==> src/rtl/regfile_wb_arbiter_if.sv <==
// Writeback request ports, register-file write port and RAW hazard query
// between the writeback stages and the shared register-file write arbiter.
interface regfile_wb_arbiter_if #(
    parameter int DATA_W = 128,
    parameter int ADDR_W = 5
);
    logic              req0_valid, req0_ready;
    logic [ADDR_W-1:0] req0_addr;
    logic [DATA_W-1:0] req0_data;
    logic              req1_valid, req1_ready;
    logic [ADDR_W-1:0] req1_addr;
    logic [DATA_W-1:0] req1_data;
    logic              we3;
    logic [ADDR_W-1:0] a3;
    logic [DATA_W-1:0] wd3;
    logic [ADDR_W-1:0] chk_a1, chk_a2;
    logic              busy1, busy2;

    modport master (
        output req0_valid, req0_addr, req0_data,
        output req1_valid, req1_addr, req1_data,
        output chk_a1, chk_a2,
        input  req0_ready, req1_ready, we3, a3, wd3, busy1, busy2
    );

    modport slave (
        input  req0_valid, req0_addr, req0_data,
        input  req1_valid, req1_addr, req1_data,
        input  chk_a1, chk_a2,
        output req0_ready, req1_ready, we3, a3, wd3, busy1, busy2
    );
endinterface

==> src/rtl/regfile_wb_arbiter.sv <==
// Shares the register-file write port between ALU (0) and load (1) writeback:
// one-entry buffer per requester, round-robin grant, registered write stage.
module regfile_wb_arbiter #(
    parameter int DATA_W = 128,
    parameter int ADDR_W = 5
) (
    input logic                 clk,
    input logic                 rst,
    regfile_wb_arbiter_if.slave bus
);
    typedef struct packed {
        logic [ADDR_W-1:0] addr;
        logic [DATA_W-1:0] data;
    } wr_t;

    wr_t [1:0]         req, ent;
    wr_t               gnt_ent;
    logic [1:0]        vld, full, grant, rdy;
    logic              last_grant;
    logic              we3_q;
    logic [ADDR_W-1:0] a3_q;
    logic [DATA_W-1:0] wd3_q;

    assign vld    = {bus.req1_valid, bus.req0_valid};
    assign req[0] = {bus.req0_addr, bus.req0_data};
    assign req[1] = {bus.req1_addr, bus.req1_data};

    // last_grant==1 means requester 1 won last, so requester 0 wins a tie.
    assign grant[0] = full[0] & (~full[1] | last_grant);
    assign grant[1] = full[1] & (~full[0] | ~last_grant);
    assign rdy      = ~full | grant;
    assign gnt_ent  = grant[1] ? ent[1] : ent[0];

    assign bus.req0_ready = rdy[0];
    assign bus.req1_ready = rdy[1];

    always_ff @(posedge clk or posedge rst) begin
        if (rst) begin
            full <= '0;
            ent  <= '0;
        end else begin
            for (int i = 0; i < 2; i++) begin
                if (vld[i] && rdy[i]) begin
                    full[i] <= 1'b1;
                    ent[i]  <= req[i];
                end else if (grant[i]) begin
                    full[i] <= 1'b0;
                end
            end
        end
    end

    // Address 0 is a hard-wired zero register: consume the entry, suppress we3.
    always_ff @(posedge clk or posedge rst) begin
        if (rst) begin
            we3_q      <= 1'b0;
            a3_q       <= '0;
            wd3_q      <= '0;
            last_grant <= 1'b1;
        end else if (|grant) begin
            we3_q      <= |gnt_ent.addr;
            a3_q       <= gnt_ent.addr;
            wd3_q      <= gnt_ent.data;
            last_grant <= grant[1];
        end else begin
            we3_q      <= 1'b0;
        end
    end

    assign bus.we3 = we3_q;
    assign bus.a3  = a3_q;
    assign bus.wd3 = wd3_q;

    function automatic logic pending(input logic [ADDR_W-1:0] a);
        return (a != '0) &&
               ((full[0] && ent[0].addr == a) ||
                (full[1] && ent[1].addr == a) ||
                (we3_q   && a3_q        == a));
    endfunction

    assign bus.busy1 = pending(bus.chk_a1);
    assign bus.busy2 = pending(bus.chk_a2);
endmodule

==> src/flat_wrapper.sv <==
// flat-port wrapper written by rule: the top's interface ports become plain ports
module regfile_wb_arbiter_flat 
#(
    parameter int DATA_W = 128,
    parameter int ADDR_W = 5
)
  (clk, rst, bus_req0_valid, bus_req0_addr, bus_req0_data, bus_req1_valid, bus_req1_addr, bus_req1_data, bus_chk_a1, bus_chk_a2, bus_req0_ready, bus_req1_ready, bus_we3, bus_a3, bus_wd3, bus_busy1, bus_busy2);
  regfile_wb_arbiter_if #(.DATA_W(DATA_W), .ADDR_W(ADDR_W)) bus_i ();
  input logic clk;
  input logic rst;
  input wire logic [$bits(bus_i.req0_valid)-1:0] bus_req0_valid;
  input wire logic [$bits(bus_i.req0_addr)-1:0] bus_req0_addr;
  input wire logic [$bits(bus_i.req0_data)-1:0] bus_req0_data;
  input wire logic [$bits(bus_i.req1_valid)-1:0] bus_req1_valid;
  input wire logic [$bits(bus_i.req1_addr)-1:0] bus_req1_addr;
  input wire logic [$bits(bus_i.req1_data)-1:0] bus_req1_data;
  input wire logic [$bits(bus_i.chk_a1)-1:0] bus_chk_a1;
  input wire logic [$bits(bus_i.chk_a2)-1:0] bus_chk_a2;
  output wire logic [$bits(bus_i.req0_ready)-1:0] bus_req0_ready;
  output wire logic [$bits(bus_i.req1_ready)-1:0] bus_req1_ready;
  output wire logic [$bits(bus_i.we3)-1:0] bus_we3;
  output wire logic [$bits(bus_i.a3)-1:0] bus_a3;
  output wire logic [$bits(bus_i.wd3)-1:0] bus_wd3;
  output wire logic [$bits(bus_i.busy1)-1:0] bus_busy1;
  output wire logic [$bits(bus_i.busy2)-1:0] bus_busy2;
  assign bus_i.req0_valid = bus_req0_valid;
  assign bus_i.req0_addr = bus_req0_addr;
  assign bus_i.req0_data = bus_req0_data;
  assign bus_i.req1_valid = bus_req1_valid;
  assign bus_i.req1_addr = bus_req1_addr;
  assign bus_i.req1_data = bus_req1_data;
  assign bus_i.chk_a1 = bus_chk_a1;
  assign bus_i.chk_a2 = bus_chk_a2;
  assign bus_req0_ready = bus_i.req0_ready;
  assign bus_req1_ready = bus_i.req1_ready;
  assign bus_we3 = bus_i.we3;
  assign bus_a3 = bus_i.a3;
  assign bus_wd3 = bus_i.wd3;
  assign bus_busy1 = bus_i.busy1;
  assign bus_busy2 = bus_i.busy2;
  regfile_wb_arbiter #(.DATA_W(DATA_W), .ADDR_W(ADDR_W)) u_core (.clk(clk), .rst(rst), .bus(bus_i));
endmodule
==> config.mk <==
export PLATFORM = ihp-sg13g2
export DESIGN_NAME = regfile_wb_arbiter_flat
export DESIGN_NICKNAME = d
export VERILOG_FILES = /design/src/rtl/regfile_wb_arbiter_if.sv /design/src/rtl/regfile_wb_arbiter.sv /design/src/flat_wrapper.sv
export SDC_FILE = /design/constraint.sdc
export NUM_CORES = 1
export LEC_CHECK = 0
export BUFFER_PORTS_ARGS = -buffer_cell sg13g2_buf_2
export CORE_MARGIN = 35
export CORE_UTILIZATION = 35
export CTS_BUF_LIST = sg13g2_buf_16
export DETAILED_ROUTE_END_ITERATION = 10
export GPL_ROUTABILITY_DRIVEN = 0
export PLACE_DENSITY = 0.57
export SYNTH_ARGS = -nofsm -noshare
export SYNTH_HDL_FRONTEND = slang
export SYNTH_SLANG_ARGS = --single-unit
==> constraint.sdc <==
create_clock -name clk -period 16.1 [get_ports clk]
set_input_delay 4.025 -clock clk [delete_from_list [all_inputs] [get_ports clk]]
set_output_delay 4.025 -clock clk [all_outputs]
set_load 0.01 [all_outputs]
==> results.toml <==
[outcome]
outcome = "finished clean"

[logic_synthesis]
yosysTopAreaCellShare = 0.640
syn-num-nets = 1496
synthDistinctLibCells = 23
ys.flop_type = "dfrbpq_1"
yosys_warnings = 1
synth_seq_cells = 403
synthTopCellsByArea = "dfrbpq_1, mux2_1, a22oi_1"
synth_area_um2 = 30800
ys_seq_area_frac = 0.640
synth_common_cells = "dfrbpq_1, mux2_1, inv_1, o21ai_1, a22oi_1"
synthCells = 1216
synth_most_common_cell = "dfrbpq_1"
avgSynthCellArea_um2 = 25.4
yosysTopAreaCell = "dfrbpq_1"

[sta]
finalSetupViolCount = 0
slew_headroom = 0.810
fmax_mhz = 114
worst_slew_pin_slew_ns = 0.475
period_minus_slack_ns = 8.80
finClkSkew_ns = 0.00491
finalMaxSlewViolations = 0
hold_violations = 0
finalCritPeriodShare = 0.547
rsz0062_at_grt = "false"
drv_fanout = 0
fin_tns_setup_ns = 0

[floorplan]
die_area_um2 = 135000
die_x_um = 367
tap_cells = 0
start_util = 0.357
fp.coreArea_um2 = 86300
die_h_um = 367
io_pins = 418
row_count = 77

[hold_path]
hp-class = "register to register"

[clock_network]
cts_tree = "done"
hold_buffers = 0
clock_latency_ns = 0.29
cts_max_level = 3
cts.sinks = 403
clock_path_buffers = 3
clk_pin_slew_ns = 0.02
postCtsSetupBuffers = 0
cts_root_buf = "buf_16"
cts_resized = 0
cts_made_buffers = 60

[routing]
vias = 11183
final_antenna_net_count = 0
drc = 0
drt_iter0_drc = 478
viasPerCell = 6.29
wl_metal2_um = 39500
firstDrtPassIters = 4
wl_metal4_um = 802
wl_per_cell_um = 43.1
routed_wl_um = 76700
metal3_length_um = 36400

[cells_and_area]
n_fill_cell = 5012
layout-drive-gt1-share = 0.272
antenna_cells = 0
fin_area_um2 = 36800
utilization = 0.426
stdcell_count = 1778
final_net_count = 2054
syn_to_final_growth_pct = 19.3

[setup_path]
crit_type = "input port to output port"
startpoint_type = "input port"
cp.arrival_ns = 4.78
critPathRequiredTime_ns = 12.07
end_kind = "output port"
path_max_fanout = 4

[placed_design]
dp_hpwl_um = 62600
dp_cells = 1712
io_buffer_count = 417
place_area_um2 = 33800

[grt]
grt_pass1_vias = 12592
grt_max_degree = 9
grt_pass1_wl_um = 107000
grt-ovfl-total = 0
antenna_found_initial = 0
grtUsageTotal = 0.0726

[power_and_ir_drop]
irDropWorstVdd_uv = 2070
leakage_nw = 3380
p_per_area_nw_per_um2 = 94.0

[flow_run]
cap_violations = 0
==> layout make-up <==
cell class	count	area [um^2]	share of cell area
Sequential cell	403	19700	0.537
Multi-Input combinational cell	596	8340	0.227
Timing Repair Buffer	583	4990	0.136
Clock buffer	66	2990	0.0814
Inverter	130	708	0.0192
==> flip-flops by register name, summed over array words and instances, names as in the netlist <==
| register | cells |
|---|---|
| u_core.last_grant | 1 |
| u_core.ent | 266 |
| u_core.bus.wd3 | 128 |
| u_core.bus.a3 | 5 |
| u_core.full | 2 |
| u_core.bus.we3 | 1 |
==> through the flow <==
stage	setup WS, ns	total power, mW	hold slack (ns)
3_5_place_dp	7.32	2.58	0.286
2_1_floorplan	5.09	2.38	0.276
5_1_grt	7.27	3.59	0.306
6_report	7.30	3.46	0.291
4_1_cts	7.32	3.48	0.289
3_3_place_gp	7.37	2.57	0.284
==> worst paths after layout <==
check / startpoint / endpoint / slack, ns / cells past startpoint
min reg2reg: u_core.ent[1]$_DFFE_PP0P_ / u_core.bus.wd3[1]$_DFFE_PP0P_ / 0.29 / 2
min: u_core.ent[1]$_DFFE_PP0P_ / u_core.bus.wd3[1]$_DFFE_PP0P_ / 0.29 / 2
max in group asynchronous: rst / u_core.bus.wd3[89]$_DFFE_PP0P_ / 10.44 / 9
max: bus_chk_a1[2] / bus_busy1 / 7.30 / 6
min in group asynchronous: rst / u_core.bus.wd3[56]$_DFFE_PP0P_ / 4.11 / 2
max reg2reg: u_core.full[1]$_DFFE_PP0P_ / u_core.ent[247]$_DFFE_PP0P_ / 13.27 / 10
==> cells by family (layout without fill, tap and decap cells) <==
kind of cell    count (synthesis)  count (layout)  share of synthesized area
compound gates                258             258                     0.0835
xor+xnor                       30              30                     0.0141
buf+inv                       217             779                     0.0893
flops                         403             403                      0.640
mux                           276             276                      0.162
simple gates                   32              32                     0.0103
==> critical path, stage by stage <==
cell and delay [ns]:
buf_2 0.09, xor2_1 0.11, nor4_1 0.21, nand4_1 0.18, nand3_1 0.07, buf_2 0.10
==> layer usage <==
metal	global-route usage	share of wire
Metal3	0.125	0.47
Metal4	0.000188	0.010
Metal5	0	0.00027
Metal2	0.169	0.51
==> report_power, final <==
group	switching (mW)	internal [mW]	total, mW
Combinational	0.326	0.302	0.628
Sequential	0.136	1.80	1.93
Clock	0.298	0.595	0.896
Total	0.759	2.69	3.46
==> cell usage in the layout, fill, tap and decap left out, drive strengths merged <==
cell    synthesis  routed
mux2          276     276
nand4           6       6
o21ai         129     129
xnor2           6       6
buf            87     649
dfrbpq        403     403
nor2            2       2
nor2b           1       1
a221oi          1       1
or2             1       1
inv           130     130
nand2b          5       5
and2            1       1
nand2           2       2
xor2           24      24
a22oi         128     128
nand3           4       4
nor4           10      10
Note: power is estimated with default switching activity, not from simulation.
